==> src/rtl/uc_sequencer_n.sv <==
// Microprogram sequencer: picks the next CodeROM address from the incremented uPC,
// a pipeline branch target, the map ROM or a return stack. Also provides
// condition-tested ops, a loop counter, a stall input and sticky stack error flags.
module uc_sequencer_n #(
  parameter int unsigned AW    = 12,
  parameter int unsigned DEPTH = 4,
  parameter int unsigned NCOND = 8,
  parameter int unsigned CW    = 8
) (
  input  logic                       clock,
  input  logic                       reset,
  input  logic [3:0]                 op,
  input  logic                       src_sel,
  input  logic [AW-1:0]              din,
  input  logic [AW-1:0]              map_addr,
  input  logic [NCOND-1:0]           cond,
  input  logic [$clog2(NCOND)-1:0]   cond_sel,
  input  logic                       cond_pol,
  input  logic                       stall,
  output logic [AW-1:0]              uc_address,
  output logic [$clog2(DEPTH):0]     sp,
  output logic                       cnt_zero,
  output logic                       stack_ovf,
  output logic                       stack_unf
);

  localparam int unsigned PW  = $clog2(DEPTH);
  localparam int unsigned SPW = PW + 1;
  localparam logic [SPW-1:0] DepthSp = SPW'(DEPTH);

  typedef enum logic [3:0] {
    OpNext     = 4'd0,
    OpJump     = 4'd1,
    OpCall     = 4'd2,
    OpRet      = 4'd3,
    OpJcond    = 4'd4,
    OpCcall    = 4'd5,
    OpCret     = 4'd6,
    OpLdcnt    = 4'd7,
    OpLoop     = 4'd8,
    OpDispatch = 4'd9
  } op_e;

  logic [AW-1:0]  upc_q, upc_d;
  logic [SPW-1:0] sp_q, sp_d;
  logic [CW-1:0]  cnt_q, cnt_d;
  logic           ovf_q, ovf_d;
  logic           unf_q, unf_d;
  logic [AW-1:0]  stack_q [DEPTH];

  logic [AW-1:0]  tgt, inc;
  logic           ct;
  logic [SPW-1:0] sp_m1;
  logic [PW-1:0]  wr_idx, rd_idx;
  logic           push_req, pop_req, push_en;

  assign tgt    = src_sel ? map_addr : din;
  assign inc    = upc_q + 1'b1;
  assign ct     = cond[cond_sel] ^ cond_pol;
  assign sp_m1  = sp_q - 1'b1;
  assign wr_idx = sp_q[PW-1:0];
  assign rd_idx = sp_m1[PW-1:0];

  // Next-state decode: opcode selects the uPC source and requests stack pushes/pops.
  always_comb begin
    upc_d    = upc_q;
    sp_d     = sp_q;
    cnt_d    = cnt_q;
    ovf_d    = ovf_q;
    unf_d    = unf_q;
    push_req = 1'b0;
    pop_req  = 1'b0;
    push_en  = 1'b0;
    if (!stall) begin
      upc_d = inc;
      case (op)
        OpJump:     upc_d = tgt;
        OpCall: begin
          push_req = 1'b1;
          upc_d    = tgt;
        end
        OpRet:      pop_req = 1'b1;
        OpJcond:    upc_d = ct ? tgt : inc;
        OpCcall: begin
          if (ct) begin
            push_req = 1'b1;
            upc_d    = tgt;
          end
        end
        OpCret:     pop_req = ct;
        OpLdcnt:    cnt_d = din[CW-1:0];
        OpLoop: begin
          if (cnt_q != '0) begin
            cnt_d = cnt_q - 1'b1;
            upc_d = tgt;
          end
        end
        OpDispatch: upc_d = map_addr;
        default:    upc_d = inc;
      endcase

      // A push into a full stack still branches but the return address is lost.
      if (push_req) begin
        if (sp_q == DepthSp) begin
          ovf_d = 1'b1;
        end else begin
          push_en = 1'b1;
          sp_d    = sp_q + 1'b1;
        end
      end

      // A pop from an empty stack falls through to the next address.
      if (pop_req) begin
        if (sp_q == '0) begin
          unf_d = 1'b1;
          upc_d = inc;
        end else begin
          upc_d = stack_q[rd_idx];
          sp_d  = sp_m1;
        end
      end
    end
  end

  // Control state register with synchronous active-low reset.
  always_ff @(posedge clock) begin
    if (!reset) begin
      upc_q <= '0;
      sp_q  <= '0;
      cnt_q <= '0;
      ovf_q <= 1'b0;
      unf_q <= 1'b0;
    end else begin
      upc_q <= upc_d;
      sp_q  <= sp_d;
      cnt_q <= cnt_d;
      ovf_q <= ovf_d;
      unf_q <= unf_d;
    end
  end

  // Return stack storage; contents are don't-care after reset since sp is cleared.
  always_ff @(posedge clock) begin
    if (reset && push_en) begin
      stack_q[wr_idx] <= inc;
    end
  end

  assign uc_address = upc_q;
  assign sp         = sp_q;
  assign cnt_zero   = (cnt_q == '0);
  assign stack_ovf  = ovf_q;
  assign stack_unf  = unf_q;

endmodule

==> config.mk <==
export PLATFORM = asap7
export DESIGN_NAME = uc_sequencer_n
export DESIGN_NICKNAME = d
export VERILOG_FILES = /design/src/rtl/uc_sequencer_n.sv
export SDC_FILE = /design/constraint.sdc
export NUM_CORES = 1
export LEC_CHECK = 0
export BUFFER_PORTS_ARGS = -buffer_cell BUFx4_ASAP7_75t_R
export CAP_MARGIN = 5
export CORE_UTILIZATION = 30
export CORNER = BC
export CTS_CLUSTER_SIZE = 12
export DETAILED_ROUTE_END_ITERATION = 12
export PLACE_DENSITY = 0.56
export SYNTH_ARGS = -nofsm -noshare
export SYNTH_HDL_FRONTEND = slang
export SYNTH_SLANG_ARGS = --single-unit
export TNS_END_PERCENT = 1
==> constraint.sdc <==
# times in ps, capacitances in fF
create_clock -name clock -period 500 [get_ports clock]
set_input_delay 0 -clock clock [delete_from_list [all_inputs] [get_ports clock]]
set_output_delay 0 -clock clock [all_outputs]
set_load 0.5 [all_outputs]
==> results of run 1 <==
## registers in the layout (all words and copies together), names as in the netlist
signal,count
stack_q,48
uc_address,12
cnt_q,8
sp,3
stack_ovf,1
stack_unf,1
## area by class of cell
cell class / count / area [µm²] / share of cell area [%]
clock buffer: 13 / 2.30 / 3.11
clock inverter: 3 / 0.262 / 0.354
inverter: 45 / 1.97 / 2.66
multi-input combinational: 366 / 37.6 / 50.8
sequential: 73 / 21.3 / 28.7
tap: 106 / 3.09 / 4.17
timing repair buffer: 79 / 7.57 / 10.2
## synthesized netlist by cell type (all sizes together), types with 2 or more instances
| library cell | n |
|---|---|
| AO21 | 45 |
| OR5 | 3 |
| AND4 | 6 |
| NOR2 | 13 |
| OR3 | 12 |
| AO31 | 2 |
| AOI21 | 6 |
| DFFHQN | 73 |
| XNOR2 | 7 |
| XOR2 | 2 |
| OAI21 | 17 |
| AO221 | 23 |
| INV | 45 |
| OA21 | 59 |
| AND3 | 11 |
| NAND2 | 71 |
| OR2 | 15 |
| BUF | 42 |
| AO22 | 4 |
| AND2 | 27 |
| OA211 | 30 |
| OR4 | 9 |
## power by group through the flow
| stage | sequential, mW | clock, mW | combinational (mW) |
|---|---|---|---|
| finish | 0.281 | 0.218 | 0.152 |
| global route | 0.283 | 0.227 | 0.159 |
| CTS | 0.282 | 0.219 | 0.153 |
| detailed placement | 0.290 | 0 | 0.150 |
| global placement | 0.290 | 0 | 0.149 |
| floorplan | 0.287 | 0 | 0.123 |
## stage by stage
step | util, % | hold WS [ps] | cells
floorplan | - | 7.92 | 526
CTS | 35.5 | 0.255 | 685
detailed placement | 33.7 | 28.2 | 653
finish | 35.5 | 1.61 | 685
global placement | 33.7 | 28.0 | 653
global route | 35.5 | 0.380 | 685
## path summary, 6_finish.rpt
check / start / to
max: sp[0] / stack_q[2][9]
min: din[0] / cnt_q[0]
max reg2reg: sp[0] / stack_q[2][9]
min reg2reg: stack_ovf / stack_ovf
## critical path: cells and delay by family (launching register included)
kind | cells | cell delay (ps)
AO/OA/AOI/OAI | 1 | 18
buffers and inverters | 1 | 54
flip-flops | 1 | 85
AND/OR/NAND/NOR | 2 | 122
## timing repair
action	CTS	global route
gates resized for setup	0	0
hold buffers	16	0
hold endpoints to repair	25	0
## per-layer routing
layer | track usage (%) | routed length (µm) | vias up
M1 | - | - | 1926
M6 | 0 | 0 | 0
M4 | 1.84 | 98 | 63
M3 | 12.4 | 692 | 220
M5 | 2.21 | 49 | 2
M2 | 13.6 | 568 | 2664
M7 | 0 | 0 | -
## cell families (layout without fill, tap and decap cells)
family / Yosys count / in the layout / share of synthesized area [%]
AO/OA/AOI/OAI: 189 / 189 / 32.9
flip-flops: 73 / 73 / 33.2
buffers and inverters: 87 / 140 / 8.08
AND/OR/NAND/NOR: 168 / 168 / 23.6
XOR/XNOR: 9 / 9 / 2.28
==> reports/qor.yml, run 1 <==
grt_use_total_pct: 6.18
hold_viol_final: 0
status: "complete, no violations"
vias: 4875
worst_pin_slew_ps: 178
async_flop_share_pct: 0
gp_congestion: 0.533
synth_cell_types: 30
syn_area_per_cell_um2: 0.122
dieArea_um2: 276
rsz0062_at_grt: "no"
cp_slowest_cell: "OR5x1"
cts.sinks: 73
clock_latency_ps: 49
diodes: 0
rr_worst_depth: 4
ys_ff_latch: 73
crit_path_cell_trace: "INVx1 -> OR5x1 -> NAND2x1 -> OA21x2"
fin_nets: 618
die_height_um: 16.6
maxSlewHeadroom_pct: 44.5
drv_cap: 0
ant_nets: 0
drtIter0Drc: 81
layout_common_cells: "DFFHQNx1, NAND2x1, BUFx4"
via_per_inst: 7.12
hold_path.class: "in -> reg"
firstDrtPassIters: 4
clk_pin_slew_worst_paths_ps: 19
clockBufferDepth: 2
seq_power_share_pct: 43.2
n_fill_cell: 987
comb_power_share_pct: 23.4
hold_path_depth: 5
cts_root_buffer: "BUFx4"
dpl.hpwl_mm: 1.02
post-cts-setup-buffers: 0
worstSetupPathType: "reg -> reg"
synth_top_cells_by_area: "DFFHQNx1, NAND2x1, OA21x2"
finalCritPeriodShare_pct: 60.0
internal-power_uw: 478
switching_share_pct: 26.6
pwr-share-clk_pct: 33.4
place_area_um2: 70.4
synth_area_um2: 64.1
grt_pass1_vias: 4547
crit_arrival_ps: 339
slowest_delay_ps: 99
io_buffers: 61
std_cell_rows: 53
drv_slew: 0
start_util_pct: 30.7
layout-drive-gt1-share_pct: 41.3
ys_seq_area_share_pct: 33.2
tns_ps: 0
fin_skew_ps: 3.97
fmax_mhz: 3330
fin_ws_ps: 200
period_minus_slack_ps: 300
vdd_drop_max_v: 0.00241
die_x_um: 16.6
grt_max_degree: 46
syn_nets: 570
wire_per_inst_um: 2.06
pin_count: 62
core_area_um2: 209
wl_mm: 1.41
synth_area_leader_cell: "DFFHQNx1"
synthCells: 526
finalPower_uw: 651
final_common_cell: "DFFHQNx1"
route.detailed.drc: 0
worst-r2r-setup-slack_ps: 200
syn2layout_area_growth_pct: 15.6
overflow: 0
start_kind: "register"
pre_cts_slack_ps: 201
cts_made_buffers: 9
synth_top_area_share_pct: 33.2
final_cell_area_um2: 74.1
grt_pass1_wl_mm: 2.24
ys.flop_type: "DFFHQNx1"
yosysWarnings: 1
p_per_area_mw_per_mm2: 8790
setup_viol: 0
tritoncts: "done"
cp-end-kind: "register"
htree_levels: 3
total_leakage_power_nw: 48.8
required_ps: 539
power_switching_uw: 173
cp_max_fo: 24
No activity file was read; power rests on OpenSTA's default activity.
==> run 2: changes to the inputs <==
--- a/config.mk
+++ b/config.mk
@@ -11,7 +11,7 @@
 export CORNER = BC
 export CTS_CLUSTER_SIZE = 12
 export DETAILED_ROUTE_END_ITERATION = 12
-export PLACE_DENSITY = 0.56
+export PLACE_DENSITY = 0.57
 export SYNTH_ARGS = -nofsm -noshare
 export SYNTH_HDL_FRONTEND = slang
 export SYNTH_SLANG_ARGS = --single-unit
==> constraint.sdc (replaced) <==
# times in ps, capacitances in fF
create_clock -name clock -period 240 [get_ports clock]
set_input_delay 0 -clock clock [delete_from_list [all_inputs] [get_ports clock]]
set_output_delay 0 -clock clock [all_outputs]
set_load 0.5 [all_outputs]
==> run 2 against run 1 <==
Compared with the run above:
- utilization up 1.5 points
- worst hold slack improved by 0.27 ps
- design area increased by 4.1%
- largest cell class unchanged
==> reports/qor.yml, run 2 (synthesized netlist as in run 1, its figures left out) <==
route.detailed.drc: 0
io_buffers: 61
dieArea_um2: 276
post-cts-setup-buffers: 0
wire_per_inst_um: 2.10
worst_pin_slew_ps: 85.6
hold_path.class: "in -> reg"
grt_pass1_wl_mm: 2.34
cts-resized-gates: 0
diodes: 0
clk_pin_slew_worst_paths_ps: 18
cts_made_buffers: 9
cp-end-kind: "register"
grt_max_degree: 40
finalCritPeriodShare_pct: 97.8
cts.sinks: 73
crit_buf_inv: 0
gp_congestion: 0.554
finalPower_mw: 1.30
grt_use_total_pct: 6.56
fin_util_pct: 37.0
hold_viol_final: 0
required_ps: 287
p_per_area_mw_per_mm2: 16900
via_per_inst: 7.06
fin_skew_ps: 3.02
vdd_drop_max_v: 0.00586
worstSetupPathType: "reg -> reg"
place_area_um2: 73.9
crit_family: "simple AND/OR/NAND/NOR gates"
std_cell_rows: 53
final_cell_area_um2: 77.1
tritoncts: "done"
vias: 5090
grt_pass1_vias: 4681
slowest_delay_ps: 40
core_area_um2: 209
layout_common_cells: "DFFHQNx1, NAND2x1, BUFx4"
drv_cap: 0
wl_mm: 1.52
ant_nets: 0
die_height_um: 16.6
cp_max_fo: 4
start_kind: "register"
overflow: 0
cts_root_buffer: "BUFx4"
maxSlewHeadroom_pct: 73.2
final_common_cell: "DFFHQNx1"
layout-drive-gt1-share_pct: 44.7
rsz0062_at_grt: "yes"
fin_nets: 654
n_fill_cell: 1002
fmax_mhz: 4260
die_x_um: 16.6
setup_viol: 0
total_leakage_power_nw: 53.4
start_util_pct: 30.7
cpMostUsedCell: "OR3x1"
clock_latency_ps: 48
largest-register: "stack_q"
largest_register_ffs: 48
clockBufferDepth: 2
pin_count: 62
crit_arrival_ps: 282
htree_levels: 3
cp_slowest_cell: "DFFHQNx1"
drv_slew: 0
syn2layout_area_growth_pct: 20.4
firstDrtPassIters: 4
crit_path_cell_trace: "OR3x2 -> OR3x1 -> OR3x2 -> OR3x1 -> OR3x1 -> XNOR2x1 -> AO221x1 -> OA211x2"
period_minus_slack_ps: 235
dpl.hpwl_mm: 1.12
status: "complete, no violations"
drtIter0Drc: 113
-- run 2: repair_timing --
action	in CTS	in global routing
hold buffers	15	0
hold endpoints to repair	25	0
endpoints found under the setup margin	0	4
-- run 2: layout make-up --
| type | count | area (µm²) | share of cell area (%) |
|---|---|---|---|
| clock inverters | 2 | 0.175 | 0.227 |
| inverters | 45 | 1.97 | 2.55 |
| multi-input cells | 367 | 37.7 | 48.9 |
| well taps | 106 | 3.09 | 4.01 |
| repair buffers | 114 | 11.0 | 14.3 |
| clock buffers | 14 | 1.90 | 2.46 |
| flip-flops and latches | 73 | 21.3 | 27.6 |
-- run 2: worst register-to-register path: stages (launching register included) --
cell	delay, ps
DFFHQNx1	40
OR3x2	27
OR3x1	23
OR3x2	26
OR3x1	27
OR3x1	27
XNOR2x1	18
AO221x1	22
OA211x2	25
-- run 2: path summary, 6_finish.rpt --
path | end | cells past startpoint | start | slack [ps]
worst max-delay path | uc_address[11] | 8 | uc_address[0] | 5
worst min-delay path | cnt_q[0] | 5 | din[0] | 2
worst max register to register | uc_address[11] | 8 | uc_address[0] | 5
worst min register to register | stack_ovf | 1 | stack_ovf | 37
-- run 2: through the flow --
step	setup TNS, ps	setup WS (ps)	cells	hold slack [ps]
3_3_place_gp	0	1.30	689	27.7
5_1_grt	-0.249	-0.249	721	0.114
4_1_cts	0	6.21	720	0.0997
6_report	0	5.21	721	1.88
2_1_floorplan	-234	-23.9	526	7.92
3_5_place_dp	0	1.31	689	28.3
-- run 2: power breakdown --
group	total, mW	leakage [nW]	internal [mW]	switching (mW)
registers	0.584	10.4	0.543	0.0414
logic	0.338	41.3	0.198	0.139
clock network	0.379	1.72	0.203	0.175
total	1.30	53.4	0.944	0.356
-- run 2: routing by layer --
layer	share of wire (%)	global-route usage, %	wire length (µm)
M4	7.5	1.60	113
M3	49	13.2	749
M6	0	0	0
M7	0	0	0
M2	41	15.1	614
M5	2.4	1.95	37
==> run 3: changes to the inputs <==
--- a/config.mk
+++ b/config.mk
@@ -7,6 +7,7 @@
 export LEC_CHECK = 0
 export BUFFER_PORTS_ARGS = -buffer_cell BUFx4_ASAP7_75t_R
 export CAP_MARGIN = 5
+export CORE_ASPECT_RATIO = 1.1
 export CORE_UTILIZATION = 30
 export CORNER = BC
 export CTS_CLUSTER_SIZE = 12
==> run 3 against run 2 <==
Compared with the run above:
- critical path type unchanged
- maximum frequency is 0.26% lower
- cell count is 0.55% lower
- critical path depth did not move
==> reports/qor.yml, run 3 (synthesized netlist as in run 1, its figures left out) <==
status: "complete, no violations"
vias: 5046
cts_root_buffer: "BUFx4"
comb_power_share_pct: 26.6
drtIter0Drc: 114
pre_cts_slack_ps: -3.51
hold_path_depth: 3
finalPower_mw: 1.27
cts.sinks: 73
fin_ws_ps: 4.61
die_height_um: 17.3
worst_pin_slew_ps: 79.7
fin_nets: 645
tritoncts: "done"
grt_max_degree: 38
io_buffers: 61
dieArea_um2: 276
switching_share_pct: 27.7
pwr-share-clk_pct: 27.6
largest_register_ffs: 48
std_cell_rows: 56
largest-register: "stack_q"
dp.cells: 685
cts_made_buffers: 9
overflow: 0
route.detailed.drc: 0
dr_wl_m4_um: 116
diodes: 0
seq_power_share_pct: 45.8
power_switching_uw: 353
via_per_inst: 7.04
total_leakage_power_nw: 52.3
start_util_pct: 30.5
required_ps: 286
wl_m3_um: 790
maxSlewHeadroom_pct: 75.1
worstSetupPathType: "reg -> reg"
pin_count: 62
grt_pass1_vias: 4686
slowest_delay_ps: 40
die_x_um: 15.9
layout_common_cells: "DFFHQNx1, NAND2x1, BUFx4"
crit_family: "simple AND/OR/NAND/NOR gates"
dpl.hpwl_mm: 1.10
wl_mm: 1.52
ant_nets: 0
hold_path.class: "in -> reg"
fmax_mhz: 4250
period_minus_slack_ps: 235
worst-r2r-setup-slack_ps: 5
route.layer.m2.wl_um: 593
internal-power_uw: 921
drv_cap: 0
grt_use_total_pct: 6.56
cpMostUsedCell: "OR3x1"
post-cts-setup-buffers: 0
rr_worst_depth: 8
drv_slew: 0
final_cells: 717
n_fill_cell: 995
syn2layout_area_growth_pct: 19.6
firstDrtPassIters: 4
start_kind: "register"
crit_arrival_ps: 281
grt_pass1_wl_mm: 2.33
finalCritPeriodShare_pct: 98.1
layout-drive-gt1-share_pct: 44.1
fin_util_pct: 36.5
rsz0062_at_grt: "no"
core_area_um2: 210
crit_buf_inv: 0
place_area_um2: 73.1
final_cell_area_um2: 76.6
cp_slowest_cell: "DFFHQNx1"
gp_congestion: 0.558
wire_per_inst_um: 2.12
hold_viol_final: 0
cp.depth: 8
setup_viol: 0
cp-end-kind: "register"
vdd_drop_max_v: 0.00326
final_common_cell: "DFFHQNx1"
crit_path_cell_trace: "OR3x2 -> OR3x1 -> OR3x2 -> OR3x1 -> OR3x1 -> XNOR2x1 -> AO221x1 -> OA211x2"
p_per_area_mw_per_mm2: 16600
fin_skew_ps: 2.93
clk_pin_slew_worst_paths_ps: 18
htree_levels: 3
clock_latency_ps: 47
cp_max_fo: 4
clockBufferDepth: 2
[run 3: changes by cell type in the layout (fill, tap and decap cells not counted), sizes merged]
cell	previous run	this run
AO31	2	3
BUF	128	116
INV	47	48
[run 3: power groups by stage]
| stage | sequential (mW) | clock (mW) | combinational, mW |
|---|---|---|---|
| 2_1_floorplan | 0.597 | 0 | 0.256 |
| 3_3_place_gp | 0.601 | 0 | 0.323 |
| 3_5_place_dp | 0.602 | 0 | 0.326 |
| 6_report | 0.584 | 0.352 | 0.339 |
| 4_1_cts | 0.584 | 0.355 | 0.333 |
| 5_1_grt | 0.586 | 0.369 | 0.353 |
[run 3: final cells by class]
class | count | area, µm² | area share (%)
Multi-Input combinational cell | 368 | 38.2 | 49.8
Sequential cell | 73 | 21.3 | 27.8
Timing Repair Buffer | 104 | 10.1 | 13.1
Tap cell | 112 | 3.27 | 4.26
Inverter | 45 | 1.97 | 2.57
Clock buffer | 12 | 1.62 | 2.11
Clock inverter | 3 | 0.248 | 0.323
[run 3: path summary, 6_finish.rpt]
path / from / to
setup / recovery: uc_address[0] / uc_address[11]
hold reg to reg: stack_ovf / stack_ovf
setup reg to reg: uc_address[0] / uc_address[11]
hold / removal: reset / sp[2]
[run 3: worst reg2reg max path, stage delays in order (launching register included)]
cell      delay [ps]
DFFHQNx1          40
OR3x2             27
OR3x1             24
OR3x2             26
OR3x1             27
OR3x1             27
XNOR2x1           18
AO221x1           22
OA211x2           25
[run 3: per-layer routing]
layer | share of wire [%] | track usage, % | up-vias
M1 | - | - | 1984
M2 | 39 | 15.0 | 2762
M3 | 52 | 13.6 | 273
M4 | 7.6 | 2.09 | 27
M5 | 1.3 | 1.15 | 0
M6 | 0 | 0 | 0
M7 | 0 | 0 | -
[run 3: per-stage QoR]
| stage | TNS (ps) | hold WS, ps |
|---|---|---|
| 3_5_place_dp | -20.5 | 28.2 |
| 6_report | 0 | 3.36 |
| 4_1_cts | 0 | 2.32 |
| 3_3_place_gp | -15.5 | 28.6 |
| 2_1_floorplan | -234 | 7.92 |
| 5_1_grt | 0 | 1.74 |
[run 3: repair_timing]
| action | 4_1_cts | 5_1_grt |
|---|---|---|
| gates resized for setup | 0 | 3 |
| hold buffers | 15 | 0 |
| hold endpoints to repair | 25 | 0 |
| endpoints found under the setup margin | 0 | 11 |
